`src/rtl/alu_pkg.sv`:
```
// Shared opcode encodings, FSM state type and small helpers for the sequential ALU.
// The opcode values match the original combinational 6-bit ALU.
package alu_pkg;

    localparam logic [3:0] OP_XOR = 4'b0000;
    localparam logic [3:0] OP_SHR = 4'b0001;
    localparam logic [3:0] OP_SHL = 4'b0010;
    localparam logic [3:0] OP_ADD = 4'b1000;
    localparam logic [3:0] OP_SUB = 4'b1001;
    localparam logic [3:0] OP_MOD = 4'b1010;
    localparam logic [3:0] OP_MUL = 4'b1011;
    localparam logic [3:0] OP_DIV = 4'b1100;
    localparam logic [3:0] OP_NOT = 4'b1101;
    localparam logic [3:0] OP_AND = 4'b1110;
    localparam logic [3:0] OP_OR  = 4'b1111;

    typedef enum logic [1:0] {
        IDLE = 2'd0,
        BUSY = 2'd1,
        DONE = 2'd2
    } state_e;

    function automatic logic is_divide(input logic [3:0] op);
        return (op == OP_DIV) || (op == OP_MOD);
    endfunction

    function automatic logic is_iterative(input logic [3:0] op);
        return (op == OP_MUL) || is_divide(op);
    endfunction

    // Width of an iteration counter that has to reach w-1.
    function automatic int cnt_bits(input int w);
        return (w > 1) ? $clog2(w) : 1;
    endfunction

endpackage

```
`src/rtl/alu_seq_muldiv.sv`:
```
// Iterative shift-add multiplier and restoring divider sharing one 2W accumulator.
// Results are presented combinationally during the final iteration so the caller can register them on that edge.
module alu_seq_muldiv
    import alu_pkg::*;
#(
    parameter int W = 6
) (
    input  logic             clk,
    input  logic             rst_n,
    input  logic             start_i,
    input  logic             is_div_i,
    input  logic [W-1:0]     a_i,
    input  logic [W-1:0]     b_i,
    output logic             done_o,
    output logic [W-1:0]     quotient_o,
    output logic [W-1:0]     remainder_o,
    output logic [2*W-1:0]   product_o
);

    localparam int            CW   = cnt_bits(W);
    localparam logic [CW-1:0] LAST = CW'(W - 1);

    logic              busy_q;
    logic              is_div_q;
    logic [CW-1:0]     cnt_q;
    logic [2*W-1:0]    acc_q;
    logic [W-1:0]      opnd_q;

    logic [W:0]        mul_sum;
    logic [2*W-1:0]    mul_next;
    logic [W:0]        rem_shift;
    logic [W-1:0]      rem_diff;
    logic              div_ge;
    logic [2*W-1:0]    div_next;
    logic [2*W-1:0]    acc_d;

    // MUL: acc = {partial product, remaining multiplier bits}, opnd = multiplicand.
    // DIV: acc = {partial remainder, dividend shifting into quotient}, opnd = divisor.
    always_comb begin
        // NOTE: every always_comb output gets a default first so no path can infer a latch.
        mul_sum   = '0;
        mul_next  = '0;
        rem_shift = '0;
        rem_diff  = '0;
        div_ge    = 1'b0;
        div_next  = '0;
        acc_d     = acc_q;

        mul_sum  = {1'b0, acc_q[2*W-1:W]} + {1'b0, (acc_q[0] ? opnd_q : {W{1'b0}})};
        mul_next = {mul_sum, acc_q[W-1:1]};

        rem_shift = {acc_q[2*W-1:W], acc_q[W-1]};
        div_ge    = (rem_shift >= {1'b0, opnd_q});
        // When div_ge holds the true difference is below the divisor, so W bits suffice.
        rem_diff  = rem_shift[W-1:0] - opnd_q;
        div_next  = {(div_ge ? rem_diff : rem_shift[W-1:0]), acc_q[W-2:0], div_ge};

        acc_d = is_div_q ? div_next : mul_next;
    end

    always_ff @(posedge clk or negedge rst_n) begin
        // NOTE: sequential state uses non-blocking assignments so all registers update together.
        if (!rst_n) begin
            busy_q   <= 1'b0;
            is_div_q <= 1'b0;
            cnt_q    <= '0;
            acc_q    <= '0;
            opnd_q   <= '0;
        end else if (start_i) begin
            busy_q   <= 1'b1;
            is_div_q <= is_div_i;
            cnt_q    <= '0;
            acc_q    <= is_div_i ? {{W{1'b0}}, a_i} : {{W{1'b0}}, b_i};
            opnd_q   <= is_div_i ? b_i : a_i;
        end else if (busy_q) begin
            acc_q <= acc_d;
            if (cnt_q == LAST) begin
                busy_q <= 1'b0;
                cnt_q  <= '0;
            end else begin
                cnt_q <= cnt_q + CW'(1);
            end
        end
    end

    assign done_o      = busy_q && (cnt_q == LAST);
    assign product_o   = mul_next;
    assign quotient_o  = div_next[W-1:0];
    assign remainder_o = div_next[2*W-1:W];

endmodule

```
`src/rtl/alu_sequential.sv`:
```
// Multi-cycle ALU with valid/ready handshakes on both sides; single-cycle ops finish on the
// accept edge, MUL/DIV/MOD run W iterations in alu_seq_muldiv.
module alu_sequential
    import alu_pkg::*;
#(
    parameter int W = 6
) (
    input  logic             clk,
    input  logic             rst_n,
    input  logic             in_valid,
    output logic             in_ready,
    input  logic [3:0]       instruction,
    input  logic [W-1:0]     A,
    input  logic [W-1:0]     B,
    output logic             out_valid,
    input  logic             out_ready,
    output logic [2*W-1:0]   result,
    output logic             div_by_zero
);

    state_e            state_q, state_d;
    logic [3:0]        op_q, op_d;
    logic [W-1:0]      a_q, a_d;
    logic              b_zero_q, b_zero_d;
    logic [2*W-1:0]    result_q, result_d;
    logic              dbz_q, dbz_d;

    logic              md_start;
    logic              md_done;
    logic [W-1:0]      md_quotient;
    logic [W-1:0]      md_remainder;
    logic [2*W-1:0]    md_product;
    logic [2*W-1:0]    iter_result;

    function automatic logic [2*W-1:0] single_cycle(input logic [3:0] op,
                                                    input logic [W-1:0] a,
                                                    input logic [W-1:0] b);
        logic [2*W-1:0] ax;
        logic [2*W-1:0] bx;
        logic [W:0]     bw;
        ax = {{W{1'b0}}, a};
        bx = {{W{1'b0}}, b};
        bw = {1'b0, b};
        case (op)
            OP_ADD:  return ax + bx;
            OP_SUB:  return ax - bx;
            OP_NOT:  return {{W{1'b0}}, ~a};
            OP_AND:  return {{W{1'b0}}, a & b};
            OP_OR:   return {{W{1'b0}}, a | b};
            OP_XOR:  return {{W{1'b0}}, a ^ b};
            OP_SHL:  return (bw >= (W + 1)'(2 * W)) ? '0 : (ax << b);
            OP_SHR:  return (bw >= (W + 1)'(2 * W)) ? '0 : (ax >> b);
            default: return '0;
        endcase
    endfunction

    alu_seq_muldiv #(.W(W)) u_muldiv (
        .clk         (clk),
        .rst_n       (rst_n),
        .start_i     (md_start),
        .is_div_i    (is_divide(instruction)),
        .a_i         (A),
        .b_i         (B),
        .done_o      (md_done),
        .quotient_o  (md_quotient),
        .remainder_o (md_remainder),
        .product_o   (md_product)
    );

    // Divide-by-zero overrides the datapath: DIV saturates the low half, MOD passes A through.
    always_comb begin
        iter_result = md_product;
        if (op_q == OP_DIV) begin
            iter_result = {{W{1'b0}}, (b_zero_q ? {W{1'b1}} : md_quotient)};
        end else if (op_q == OP_MOD) begin
            iter_result = {{W{1'b0}}, (b_zero_q ? a_q : md_remainder)};
        end
    end

    always_comb begin
        state_d  = state_q;
        op_d     = op_q;
        a_d      = a_q;
        b_zero_d = b_zero_q;
        result_d = result_q;
        dbz_d    = dbz_q;
        md_start = 1'b0;

        case (state_q)
            IDLE: begin
                if (in_valid) begin
                    op_d     = instruction;
                    a_d      = A;
                    b_zero_d = (B == '0);
                    if (is_iterative(instruction)) begin
                        md_start = 1'b1;
                        state_d  = BUSY;
                    end else begin
                        result_d = single_cycle(instruction, A, B);
                        dbz_d    = 1'b0;
                        state_d  = DONE;
                    end
                end
            end
            BUSY: begin
                if (md_done) begin
                    result_d = iter_result;
                    dbz_d    = b_zero_q && is_divide(op_q);
                    state_d  = DONE;
                end
            end
            DONE: begin
                if (out_ready) begin
                    state_d = IDLE;
                end
            end
            default: state_d = IDLE;
        endcase
    end

    always_ff @(posedge clk or negedge rst_n) begin
        if (!rst_n) begin
            state_q  <= IDLE;
            op_q     <= '0;
            a_q      <= '0;
            b_zero_q <= 1'b0;
            result_q <= '0;
            dbz_q    <= 1'b0;
        end else begin
            state_q  <= state_d;
            op_q     <= op_d;
            a_q      <= a_d;
            b_zero_q <= b_zero_d;
            result_q <= result_d;
            dbz_q    <= dbz_d;
        end
    end

    assign in_ready    = (state_q == IDLE);
    assign out_valid   = (state_q == DONE);
    assign result      = result_q;
    assign div_by_zero = dbz_q;

endmodule

```
`config.mk`:
```
export PLATFORM = asap7
export DESIGN_NAME = alu_sequential
export DESIGN_NICKNAME = d
export VERILOG_FILES = /design/src/rtl/alu_pkg.sv /design/src/rtl/alu_seq_muldiv.sv /design/src/rtl/alu_sequential.sv
export SDC_FILE = /design/constraint.sdc
export NUM_CORES = 1
export LEC_CHECK = 0
export BUFFER_PORTS_ARGS = -buffer_cell BUFx4_ASAP7_75t_R
export CAP_MARGIN = 20
export CORE_UTILIZATION = 25
export CORNER = BC
export CTS_BUF_LIST = BUFx4_ASAP7_75t_R
export CTS_CLUSTER_DIAMETER = 50
export DETAILED_ROUTE_END_ITERATION = 7
export PLACE_DENSITY = 0.43
export SYNTH_ARGS = -nofsm -noshare
export SYNTH_HDL_FRONTEND = slang
export SYNTH_HIERARCHICAL = 1
export SYNTH_MINIMUM_KEEP_SIZE = 0
export SYNTH_SLANG_ARGS = --single-unit
```
`constraint.sdc`:
```
# times in ps, capacitances in fF
create_clock -name clk -period 320 [get_ports clk]
set_input_delay 32 -clock clk [delete_from_list [all_inputs] [get_ports clk]]
set_output_delay 32 -clock clk [all_outputs]
set_load 1 [all_outputs]
```
==> Word level (Yosys, flattened, before mapping) <==
Cells that the tools add are included.
{ "totals": {"mem_bits_rw": 0, "memories": 0, "output_inout_bits": 15, "in_bits": 20, "ff_bits": 49, "latchBits": 0, "mem_bits_ro": 0, "elab_cells": 92} }
{ "classes": {"muxes": 36, "div": 0, "magnitude_cmp": 2, "n_bitwise": 4, "add_sub_neg": 5, "n_mul": 0, "n_reduce_logical": 13, "eq_ne": 19, "shifts": 2} }
{ "ops": {"columns": ["op", "count"], "rows": [
  ["two-way mux 12 bit", 10],
  ["case mux 12 bit (8 select lines)", 1],
  ["equality test 4 bit (second input constant)", 10],
  ["two-way mux 6 bit", 6],
  ["case mux 12 bit (2 select lines)", 1],
  ["adder 6 x 6 -> 7 bit", 2],
  ["<< shifter 6 x 6 -> 12 bit", 1],
  ["right shift 6 x 6 -> 12 bit", 1],
  ["two-way mux 1 bit", 9],
  ["two-way mux 3 bit", 3],
  ["two-way mux 2 bit", 4],
  ["greater-or-equal comparator 7 x 6 -> 1 bit", 1],
  ["subtractor 6 x 6 -> 7 bit", 1],
  ["bitwise AND 6 bit", 1],
  ["greater-or-equal comparator 6 x 4 -> 1 bit (second input constant)", 1],
  ["logical NOT 6 bit", 1],
  ["inequality test 2 bit (second input constant)", 3],
  ["inverter 6 bit", 1],
  ["OR 6 bit", 1],
  ["case mux 2 bit (3 select lines)", 1],
  ["subtractor 6 bit", 1],
  ["bitwise XOR 6 bit", 1],
  ["equality test 4 x 1 -> 1 bit (second input constant)", 1],
  ["equality test 4 x 2 -> 1 bit (second input constant)", 1],
  ["other kinds (14)", 18]
]} }

==> Depth between registers and ports, before layout <==
Gate-level depths: netlist of the first run.
{ "logic_depth": {"word_depth": 7, "ltp_mapped": 13, "mapped_depth_nobuf": 12} }

==> By module <==
The synthesis of the first run kept the hierarchy.
{ "modules_own_cells": {"columns": ["mod", "area_each_um2", "instances", "seq_area_each_um2", "cells_per_inst"], "rows": [
  ["alu_sequential", 45.942, 1, 9.856, 400],
  ["alu_seq_muldiv", 33.024, 1, 8.719, 270]
]} }

==> Worst setup path after synthesis of the first run <==
OpenSTA, ideal clock, no wires.
{ "synth_path": {"path_type": "reg-to-reg", "from": "register u_muldiv.acc_q[6]", "to": "register result_q[3], in the netlist result[3]", "synth_period_minus_slack_ps": 269.1, "required_time_ps": 305.2, "n_path_buf": 0, "setup_time_ps": 14.8, "t_arrival_ps": 254.3, "path_slack_ps": 50.9, "stages_incl_launch_ff": 12, "cell_sequence": "DFFASRHQNx1 -> INVx1 -> OA21x2 -> AO22x1 -> OA222x2 -> OA21x2 -> XNOR2x1 -> AO21x1 -> AO21x1 -> OA22x2 -> OA33x2 -> AO21x1"} }
{ "synth_via": {"elab_chain_cells": 7, "elab_cells_between_ends": 8, "cone_classes": "add/sub: 1; order compare: 1; mux: 6"} }
{ "synth_lines": {"columns": ["item", "line_no", "rtl"], "rows": [
  ["start, declared", "alu_seq_muldiv.sv:26", "logic [2*W-1:0] acc_q;"],
  ["start signal, assigned", "alu_seq_muldiv.sv:73", "acc_q <= is_div_i ? {{W{1'b0}}, a_i} : {{W{1'b0}}, b_i};"],
  ["subtractor 6 bit or greater-or-equal comparator 7 x 6 -> 1 bit (tied branches)", "alu_seq_muldiv.sv:55, alu_seq_muldiv.sv:53", null],
  ["two-way mux 6 bit *", "alu_seq_muldiv.sv:56", "div_next = {(div_ge ? rem_diff : rem_shift[W-1:0]), acc_q[W-2:0], div_ge};"],
  ["via md_remainder[3]", "alu_sequential.sv:31", "logic [W-1:0] md_remainder;"],
  ["two-way mux 6 bit *", "alu_sequential.sv:76", "iter_result = {{W{1'b0}}, (b_zero_q ? a_q : md_remainder)};"],
  ["two-way mux 12 bit *", "alu_sequential.sv:75", "end else if (op_q == OP_MOD) begin"],
  ["two-way mux 12 bit *", "alu_sequential.sv:73", "if (op_q == OP_DIV) begin"],
  ["two-way mux 12 bit *", "alu_sequential.sv:106", "if (md_done) begin"],
  ["case mux 12 bit (2 select lines) *", "alu_sequential.sv:89", "case (state_q)"],
  ["end signal, assigned", "alu_sequential.sv:134", "result_q <= result_d;"],
  ["end, declared", "alu_sequential.sv:25", "logic [2*W-1:0] result_q, result_d;"]
]} }
The timed path passes the listed nets; every way through them passes the cells marked *. The select of a mux whose other input is x is not followed.
A chain may end at the register's enable or synchronous reset.

==> Worst setup path in the final report of the first run <==
{ "layout_path": {"from": "register u_muldiv.opnd_q[0]", "to": "register result_q[4], in the netlist result[4]"} }
{ "layout_via": {"elab_chain_cells": 7, "elab_cells_between_ends": 8, "cone_classes": "add/sub: 1; order compare: 1; mux: 6"} }
{ "layout_lines": {"columns": ["item", "line_no", "rtl"], "rows": [
  ["start, declared", "alu_seq_muldiv.sv:27", "logic [W-1:0] opnd_q;"],
  ["start signal, assigned", "alu_seq_muldiv.sv:74", "opnd_q <= is_div_i ? b_i : a_i;"],
  ["subtractor 6 bit or greater-or-equal comparator 7 x 6 -> 1 bit (tied branches)", "alu_seq_muldiv.sv:55, alu_seq_muldiv.sv:53", null],
  ["two-way mux 6 bit *", "alu_seq_muldiv.sv:56", null],
  ["via md_remainder[4]", "alu_sequential.sv:31", null],
  ["two-way mux 6 bit *", "alu_sequential.sv:76", null],
  ["two-way mux 12 bit *", "alu_sequential.sv:75", null],
  ["two-way mux 12 bit *", "alu_sequential.sv:73", null],
  ["two-way mux 12 bit *", "alu_sequential.sv:106", null],
  ["case mux 12 bit (2 select lines) *", "alu_sequential.sv:89", null]
]} }
Marks and branches as above.

==> impl_metrics.py, run 1 <==
metrics = {
    "status": {
        "status": "completed",
    },
    "worst_setup_path": {
        "crit_type": "reg -> reg",
        "critPathMaxFanout": 6,
        "r2r.worst_path.cells": 12,
        "cp-start-kind": "flop",
        "r2r_slack_ps": 36,
        "r2r-start": "u_muldiv/opnd_q[0]$_DFFE_PN0P_",
        "crit_arrival_ps": 322,
        "crit_required_ps": 358,
        "timing.rr.end": "result[4]$_DFFE_PN0P_",
        "worst_setup_path_end_kind": "flop",
    },
    "run": {
        "maxCapViolCount": 0,
    },
    "clock_network": {
        "cts_resized": 0,
        "hold_buffers": 0,
        "ctsLongestPathBuffers": 2,
        "cts_setup_buffers": 0,
        "h-tree-depth": 2,
        "cts_sinks": 49,
        "cts.clk_slew.worst_paths_ps": 22,
        "cts_buffers": 5,
        "cts-root-buf": "BUFx4",
        "cts_tree": "built",
        "clk_latency_ps": 45,
    },
    "sta": {
        "clock.fmax_mhz": 3520,
        "drv_slew": 0,
        "holdWs_ps": 5.07,
        "fin_setup_tns_ps": 0,
        "finalClockSkew_ps": 3.14,
        "slew_headroom": 0.585,
        "rsz0062_at_grt": "false",
        "finalCriticalPeriod_ps": 284,
        "finalCritPeriodShare": 0.887,
        "setup_viol": 0,
        "worst_slew_pin_slew_ps": 133,
        "finalHoldViolations": 0,
    },
    "grt": {
        "track_usage": 0.0678,
        "grt_max_degree": 50,
        "grt_overflow": 0,
        "grt_pass1_vias": 5542,
        "grt_pass1_wl_um": 3290,
    },
    "power": {
        "swShare": 0.429,
        "p_int_mw": 1.25,
        "power.leakage_nw": 49.2,
        "p_per_area_nw_per_um2": 25500,
        "pwr-share-clk": 0.060,
        "pwr-share-comb": 0.710,
        "peakVddDrop_mv": 6.73,
        "power_frac_seq": 0.230,
        "power.switching_mw": 0.935,
    },
    "place": {
        "numPortBuffers": 34,
        "dp_hpwl_um": 1700,
        "place.gp.congestion": 0.565,
        "post_dp_cell_area_um2": 84.6,
    },
    "die": {
        "core-area_um2": 311,
        "rows": 65,
        "io_pins": 35,
        "die_h_um": 19.8,
        "die_w_um": 19.8,
        "dieArea_um2": 391,
        "start_util": 0.254,
    },
    "yosys": {
        "synthFlopType": "DFFASRHQNx1",
        "ys_warn_count": 33,
        "yosysSeqAreaShare": 0.235,
        "synthCells": 670,
        "ys_ff_latch": 49,
        "syn_area_um2": 79.0,
        "synth.distinct_cells": 48,
        "synth_area_leaders": "DFFASRHQNx1 (24%), AO21x1 (7.4%), NAND2x1 (5.3%)",
        "syn_avg_cell_area_um2": 0.118,
        "netlist.area_leader.share": 0.235,
        "post-synth-top-area-cell": "DFFASRHQNx1",
        "ys_async_sr_fraction": 1.00,
    },
    "cells_and_area": {
        "area_growth_pct": 8.25,
        "diodes": 0,
        "drive_gt1_frac": 0.331,
        "nets": 738,
        "finish.instance_area_um2": 85.5,
    },
    "worst_hold_path": {
        "hold_class": "in -> async",
    },
    "routing": {
        "postRouteAntennaNets": 0,
        "wirelength_um": 2210,
        "drt-wirelength-per-cell_um": 2.61,
        "routed-via-count": 6230,
        "drtPass1Iterations": 4,
        "first_iter_violations": 190,
        "viasPerCell": 7.37,
        "drc": 0,
    },
}
layer usage:
| layer | global-route usage | wire (um) | vias to the layer above |
|---|---|---|---|
| M7 | 0 | 0 | - |
| M6 | 0 | 0 | 0 |
| M5 | 0.0114 | 38 | 0 |
| M4 | 0.00663 | 97 | 22 |
| M3 | 0.139 | 1090 | 252 |
| M2 | 0.170 | 983 | 3624 |
| M1 | - | - | 2332 |
Yosys cell counts, drive strengths merged, types with 5 or more instances:
| cell | instances |
|---|---|
| BUF | 60 |
| AND2 | 39 |
| OA211 | 29 |
| AO22 | 6 |
| MAJ | 17 |
| AO221 | 10 |
| OA21 | 26 |
| NAND2 | 48 |
| AOI21 | 22 |
| OR2 | 17 |
| OR5 | 6 |
| INV | 86 |
| OR4 | 13 |
| AOI221 | 6 |
| AND3 | 22 |
| NOR2 | 29 |
| OAI22 | 5 |
| AO21 | 67 |
| AND4 | 6 |
| OR3 | 29 |
| OAI21 | 14 |
| DFFASRHQN | 49 |
| XNOR2 | 28 |
worst max-delay path by stage:
stage	slack [ps]	depth (start not counted)	start	endpoint
after floorplan	51	11	u_muldiv/acc_q[6]$_DFFE_PN0P_	result[3]$_DFFE_PN0P_
after global placement	44	12	u_muldiv/opnd_q[0]$_DFFE_PN0P_	result[4]$_DFFE_PN0P_
after detailed placement	41	12	u_muldiv/opnd_q[0]$_DFFE_PN0P_	result[4]$_DFFE_PN0P_
after CTS	37	12	u_muldiv/opnd_q[0]$_DFFE_PN0P_	result[4]$_DFFE_PN0P_
after global routing	29	12	u_muldiv/opnd_q[0]$_DFFE_PN0P_	result[4]$_DFFE_PN0P_
final	36	12	u_muldiv/opnd_q[0]$_DFFE_PN0P_	result[4]$_DFFE_PN0P_
flip-flops by register name (all words and copies together), names as in the netlist:
signal,cells
result,12
u_muldiv/acc_q,12
a_q,6
u_muldiv/opnd_q,6
op_q,4
u_muldiv/cnt_q,3
state_q,2
b_zero_q,1
div_by_zero,1
u_muldiv/busy_q,1
u_muldiv/is_div_q,1
layout by cell type (no fill, tap or decap), types with 5 or more instances in the layout:
| cell type | n |
|---|---|
| OA21x2 | 26 |
| BUFx4 | 40 |
| INVx2 | 10 |
| OA211x2 | 29 |
| NOR2x1 | 29 |
| OR5x1 | 6 |
| NAND2x1 | 48 |
| OR3x1 | 29 |
| AOI221x1 | 6 |
| OAI22x1 | 5 |
| AO21x1 | 67 |
| OR2x2 | 16 |
| AND2x2 | 39 |
| AOI21x1 | 22 |
| BUFx3 | 15 |
| TIEHIx1 | 49 |
| OAI21x1 | 14 |
| XNOR2x2 | 24 |
| AND4x1 | 5 |
| DFFASRHQNx1 | 49 |
| AND3x1 | 22 |
| INVx1 | 75 |
| OR4x1 | 13 |
| AO22x1 | 6 |
| AO221x1 | 10 |
| MAJx2 | 17 |
stage by stage:
step / setup WS, ps / utilization / instances / total power, mW
after floorplan: 50.9 / - / 717 / 1.85
after global placement: 44.1 / 0.272 / 836 / 2.07
after detailed placement: 41.0 / 0.272 / 836 / 2.06
after CTS: 37.3 / 0.275 / 844 / 2.20
after global routing: 29.1 / 0.275 / 845 / 2.27
final: 36.1 / 0.275 / 845 / 2.18
cell type report:
class	count	area [um2]
sequential	49	18.6
fill	1489	225
timing repair buffer	50	4.86
tie	49	2.14
tap	130	3.79
clock buffer	6	0.612
multi-input combinational	473	51.4
clock inverter	2	0.160
inverter	86	3.97
power groups by stage:
stage,sequential (mW),clock [mW],combinational [mW]
after floorplan,0.467,0,1.39
after global placement,0.511,0,1.56
after detailed placement,0.509,0,1.56
after CTS,0.502,0.134,1.56
after global routing,0.510,0.141,1.62
final,0.502,0.130,1.55
critical path, stage by stage, from the launching register on:
cell         delay (ps)
DFFASRHQNx1          61
INVx1                16
AND2x2               20
FAx1                 24
MAJx2                23
MAJx2                17
XNOR2x2              25
NOR2x1                8
XNOR2x2              28
AO21x1               15
AO21x1               16
OAI22x1              11
AOI221x1             13
kinds of logic after synthesis:
kind of cell / Yosys count / share of synthesized area
AO/OA/AOI/OAI: 203 / 0.294
other: 2 / 0.00111
AND/OR/NAND/NOR: 217 / 0.253
buffers and inverters: 146 / 0.113
adder cells (fa/ha/maj): 21 / 0.0386
flip-flops: 49 / 0.235
XOR/XNOR: 32 / 0.0657
(Power assumes the default switching activity.)
==> run 2: changes to the inputs <==
--- a/config.mk
+++ b/config.mk
@@ -5,14 +5,14 @@
 export SDC_FILE = /design/constraint.sdc
 export NUM_CORES = 1
 export LEC_CHECK = 0
-export BUFFER_PORTS_ARGS = -buffer_cell BUFx4_ASAP7_75t_R
 export CAP_MARGIN = 20
 export CORE_UTILIZATION = 25
 export CORNER = BC
 export CTS_BUF_LIST = BUFx4_ASAP7_75t_R
 export CTS_CLUSTER_DIAMETER = 50
 export DETAILED_ROUTE_END_ITERATION = 7
-export PLACE_DENSITY = 0.43
+export DONT_BUFFER_PORTS = 1
+export PLACE_DENSITY = 0.42
 export SYNTH_ARGS = -nofsm -noshare
 export SYNTH_HDL_FRONTEND = slang
 export SYNTH_HIERARCHICAL = 1
==> run 2 against run 1 <==
  * Sequential power up 2%
  * Register-to-register slack worse by 2 ps
  * Clock skew increased by 1.1 ps
  * Design area is 2.6% lower
  * Wire length is 1.4% higher
  * Global-route usage up 0.065 points
  * Maximum frequency down 0.59%
  * Combinational power decreased by 6%
  * Via count shrank 0.63%
  * Die area unchanged
  * Clock power grew 5%
  * Critical endpoint is now result[3]$_DFFE_PN0P_
  * Largest cell class unchanged
  * Largest power group unchanged
==> impl_metrics.py, run 2 (same netlist as run 1, synthesis figures left out) <==
metrics = {
    "worst_setup_path": {
        "r2r-start": "u_muldiv/acc_q[8]$_DFFE_PN0P_",
        "crit_type": "reg -> reg",
        "path_depth": 11,
        "worst_setup_path_end_kind": "flop",
        "cp-start-kind": "flop",
        "timing.rr.end": "result[3]$_DFFE_PN0P_",
        "crit_required_ps": 354,
        "crit_arrival_ps": 320,
        "critPathBufInv": 1,
        "r2r_slack_ps": 34,
        "critPathMostFrequentCell": "AO21x1",
        "worst_path_max_delay_cell": "DFFASRHQNx1",
        "r2r.worst_path.cells": 11,
        "critPathMaxFanout": 5,
        "path_cells": "INVx2 > AO22x1 > AND2x2 > OA222x2 > OA21x2 > XNOR2x1 > AO21x1 > AO21x1 > OA22x2 > OA33x2 > AO21x1",
        "cpPeakStageDelay_ps": 62,
        "critPathTopFamily": "compound AO/OA/AOI/OAI gates",
    },
    "cells_and_area": {
        "nets": 718,
        "drive_gt1_frac": 0.312,
        "layout_common_cells": "INVx1 (75), AO21x1 (67), DFFASRHQNx1 (49), TIEHIx1 (49), NAND2x1 (48)",
        "diodes": 0,
        "final_common_cell": "INVx1",
        "area_growth_pct": 5.43,
        "finish.instance_area_um2": 83.3,
        "utilization": 0.268,
        "instances_no_fill": 825,
    },
    "die": {
        "die_h_um": 19.8,
        "rows": 65,
        "dieArea_um2": 391,
        "die_w_um": 19.8,
        "core-area_um2": 311,
        "start_util": 0.254,
        "io_pins": 35,
    },
    "clock_network": {
        "cts_sinks": 49,
        "cts_tree": "built",
        "cts_buffers": 5,
        "ctsLongestPathBuffers": 2,
        "cts_resized": 0,
        "clk_latency_ps": 48,
        "h-tree-depth": 2,
        "cts-root-buf": "BUFx4",
        "cts.clk_slew.worst_paths_ps": 23,
    },
    "place": {
        "numPortBuffers": 0,
        "place.gp.congestion": 0.572,
        "dp_slack_ps": 40.6,
        "dp_hpwl_um": 1700,
        "post_dp_cell_area_um2": 80.9,
        "dp_cells": 799,
    },
    "power": {
        "power.leakage_nw": 47.2,
        "p_total_mw": 2.10,
        "p_per_area_nw_per_um2": 25300,
        "peakVddDrop_mv": 5.85,
    },
    "sta": {
        "slew_headroom": 0.379,
        "finalClockSkew_ps": 4.27,
        "rsz0062_at_grt": "false",
        "finalCriticalPeriod_ps": 286,
        "holdWs_ps": 1.93,
        "clock.fmax_mhz": 3500,
        "fin_ws_ps": 34.4,
        "setup_viol": 0,
        "drv_slew": 0,
        "finalHoldViolations": 0,
        "worst_slew_pin_slew_ps": 199,
        "fin_setup_tns_ps": 0,
        "finalCritPeriodShare": 0.892,
    },
    "grt": {
        "grt_pass1_wl_um": 3280,
        "track_usage": 0.0685,
        "grt_pass1_vias": 5406,
        "grt_overflow": 0,
        "grt_max_degree": 50,
    },
    "routing": {
        "first_iter_violations": 168,
        "postRouteAntennaNets": 0,
        "drc": 0,
        "drt-wirelength-per-cell_um": 2.71,
        "viasPerCell": 7.50,
        "drtPass1Iterations": 4,
        "wirelength_um": 2240,
        "routed-via-count": 6191,
    },
    "status": {
        "status": "completed",
    },
    "worst_hold_path": {
        "holdCritStartpoint": "A[3]",
        "whs_path_depth": 3,
        "min_to": "u_muldiv/opnd_q[3]$_DFFE_PN0P_",
        "hold_class": "in -> reg",
    },
    "run": {
        "maxCapViolCount": 0,
    },
}
==> run 2: power breakdown <==
part           internal [mW]  total, mW  switching (mW)
Sequential             0.381      0.511           0.130
Clock                 0.0460      0.137          0.0905
Combinational          0.766       1.46           0.691
Total                   1.19       2.10           0.912
==> run 2: worst max-delay path by stage <==
stage	start	endpoint	slack, ps
6_report	u_muldiv/acc_q[8]$_DFFE_PN0P_	result[3]$_DFFE_PN0P_	34
5_1_grt	u_muldiv/acc_q[9]$_DFFE_PN0P_	result[3]$_DFFE_PN0P_	28
4_1_cts	u_muldiv/acc_q[8]$_DFFE_PN0P_	result[3]$_DFFE_PN0P_	36
3_5_place_dp	u_muldiv/acc_q[9]$_DFFE_PN0P_	result[3]$_DFFE_PN0P_	41
3_3_place_gp	u_muldiv/acc_q[8]$_DFFE_PN0P_	result[3]$_DFFE_PN0P_	42
2_1_floorplan	u_muldiv/acc_q[6]$_DFFE_PN0P_	result[3]$_DFFE_PN0P_	51
==> run 2: layout make-up <==
type / count / area, um2
Tap cell: 130 / 3.79
Tie cell: 49 / 2.14
Fill cell: 1481 / 228
Clock inverter: 3 / 0.525
Multi-Input combinational cell: 473 / 51.4
Sequential cell: 49 / 18.6
Timing Repair Buffer: 30 / 2.36
Inverter: 86 / 3.97
Clock buffer: 5 / 0.510
==> run 2: worst reg2reg max path, stage delays in order, from the launching register on <==
cell and delay [ps]:
DFFASRHQNx1 62, INVx2 18, AO22x1 24, AND2x2 18
OA222x2 31, OA21x2 21, XNOR2x1 18, AO21x1 17
AO21x1 14, OA22x2 17, OA33x2 20, AO21x1 13
==> run 2: timing repair <==
action                    4_1_cts  5_1_grt
hold endpoints to repair       63        1
setup buffers                   0        0
hold buffers                   17        1
==> run 2: layer usage <==
metal  GRT usage  wire length, um
M2         0.169              976
M6             0                0
M5        0.0128               39
M3         0.137             1080
M7             0                0
M4        0.0118              139
==> run 3: changes to the inputs <==
--- a/config.mk
+++ b/config.mk
@@ -6,13 +6,14 @@
 export NUM_CORES = 1
 export LEC_CHECK = 0
 export CAP_MARGIN = 20
+export CORE_ASPECT_RATIO = 1.75
 export CORE_UTILIZATION = 25
 export CORNER = BC
 export CTS_BUF_LIST = BUFx4_ASAP7_75t_R
-export CTS_CLUSTER_DIAMETER = 50
 export DETAILED_ROUTE_END_ITERATION = 7
 export DONT_BUFFER_PORTS = 1
 export PLACE_DENSITY = 0.42
+export SLEW_MARGIN = 5
 export SYNTH_ARGS = -nofsm -noshare
 export SYNTH_HDL_FRONTEND = slang
 export SYNTH_HIERARCHICAL = 1
==> run 3 against run 2 <==
  * Power rose by 1.4%
  * Global-route usage rose by 0.82 points
  * Clock power fell by 12%
  * Core utilization rose by 0.39 points
  * Clock-buffer cell count did not move
  * Worst hold slack improved by 1.1 ps
  * Register-to-register slack got worse by 2 ps
  * Critical path type unchanged
==> impl_metrics.py, run 3 (same netlist as run 1, synthesis figures left out) <==
metrics = {
    "status": {
        "status": "completed",
    },
    "worst_setup_path": {
        "r2r.worst_path.cells": 11,
        "critPathBufInv": 1,
        "critPathTopFamily": "compound AO/OA/AOI/OAI gates",
        "crit_required_ps": 353,
        "critPathMaxFanout": 9,
        "path_cells": "INVx1 > NAND2x1 > AO22x1 > OA222x2 > OA21x2 > XNOR2x1 > AO21x1 > AO21x1 > OA22x2 > OA33x2 > AO21x1",
        "crit_type": "reg -> reg",
        "path_depth": 11,
        "worst_path_max_delay_cell": "DFFASRHQNx1",
        "worst_setup_path_end_kind": "flop",
        "cpPeakStageDelay_ps": 66,
        "critPathMostFrequentCell": "AO21x1",
        "crit_arrival_ps": 320,
        "cp-start-kind": "flop",
    },
    "sta": {
        "clock.fmax_mhz": 3480,
        "finalCritPeriodShare": 0.898,
        "slew_headroom": 0.361,
        "worst_slew_pin_slew_ps": 204,
        "finalHoldViolations": 0,
        "fin_setup_tns_ps": 0,
        "finalCriticalPeriod_ps": 287,
        "rsz0062_at_grt": "false",
        "setup_viol": 0,
        "finalClockSkew_ps": 4.29,
        "drv_slew": 0,
    },
    "routing": {
        "postRouteAntennaNets": 0,
        "first_iter_violations": 121,
        "wl_m2_um": 695,
        "drtPass1Iterations": 4,
        "wirelength_um": 2530,
        "viasPerCell": 7.20,
        "drt-wirelength-per-cell_um": 2.91,
        "wl_m3_um": 1590,
        "routed-via-count": 6271,
        "drc": 0,
        "wl_m4_um": 144,
    },
    "cells_and_area": {
        "final_common_cell": "INVx1",
        "area_growth_pct": 7.02,
        "drive_gt1_frac": 0.316,
        "nets": 722,
        "utilization": 0.272,
        "diodes": 0,
        "layout_common_cells": "INVx1 (75), AO21x1 (67), DFFASRHQNx1 (49), TIEHIx1 (49), NAND2x1 (48)",
    },
    "grt": {
        "grt_pass1_vias": 5764,
        "grt_overflow": 0,
        "grt_pass1_wl_um": 3620,
        "grt_max_degree": 50,
        "track_usage": 0.0767,
    },
    "power": {
        "power.leakage_nw": 47.5,
        "peakVddDrop_mv": 4.93,
        "p_per_area_nw_per_um2": 25200,
        "p_total_mw": 2.13,
    },
    "die": {
        "rows": 86,
        "die_w_um": 15.4,
        "dieArea_um2": 394,
        "core-area_um2": 311,
        "start_util": 0.254,
        "io_pins": 35,
        "die_h_um": 25.5,
    },
    "clock_network": {
        "cts_resized": 0,
        "cts.clk_slew.worst_paths_ps": 22,
        "h-tree-depth": 2,
        "clk_latency_ps": 46,
        "cts_buffers": 5,
        "cts_sinks": 49,
        "ctsLongestPathBuffers": 2,
        "cts_setup_buffers": 0,
        "hold_buffers": 17,
        "cts-root-buf": "BUFx4",
        "cts_tree": "built",
    },
    "worst_hold_path": {
        "whs_path_depth": 2,
        "hold_class": "in -> reg",
    },
    "place": {
        "numPortBuffers": 0,
        "place.gp.congestion": 0.575,
        "dp_hpwl_um": 1990,
    },
    "run": {
        "maxCapViolCount": 0,
    },
}
run 3: cell type report:
cell class | count | area [um2]
inverters | 86 | 3.97
well taps | 172 | 5.02
tie cells | 49 | 2.14
fillers | 1499 | 226
flip-flops and latches | 49 | 18.6
clock buffers | 5 | 0.510
clock inverters | 3 | 0.175
multi-input cells | 473 | 51.4
repair buffers | 34 | 2.74
run 3: per-layer routing:
metal  vias to the layer above  part of all wire  GRT usage
M7                           -                 0          0
M1                        2298                 -          -
M5                           0             0.039     0.0251
M3                         325              0.63      0.207
M4                          52             0.057     0.0148
M6                           0                 0          0
M2                        3596              0.27      0.115
run 3: path summary, 6_finish.rpt:
kind,from,to,slack (ps)
worst max-delay path,u_muldiv/opnd_q[2]$_DFFE_PN0P_,result[3]$_DFFE_PN0P_,33
worst min-delay path,A[2],a_q[2]$_DFFE_PN0P_,3
worst max register to register,u_muldiv/opnd_q[2]$_DFFE_PN0P_,result[3]$_DFFE_PN0P_,33
worst min register to register,u_muldiv/acc_q[4]$_DFFE_PN0P_,u_muldiv/acc_q[4]$_DFFE_PN0P_,45
max in group asynchronous,rst_n,u_muldiv/cnt_q[0]$_DFFE_PN0P_,261
min in group asynchronous,rst_n,result[9]$_DFFE_PN0P_,5
run 3: through the flow:
stage	setup slack, ps	cells	instance area [um2]	hold slack [ps]
finish	32.5	871	84.5	3.01
global route	26.6	871	84.5	0.155
CTS	36.3	868	84.3	0.196
detailed placement	40.3	843	82.4	16.1
global placement	41.7	843	82.4	16.5
floorplan	50.9	717	81.0	15.1
run 3: power by group:
part | internal, mW | switching (mW) | total (mW)
registers | 0.381 | 0.135 | 0.517
clock network | 0.0409 | 0.0800 | 0.121
logic | 0.768 | 0.728 | 1.50
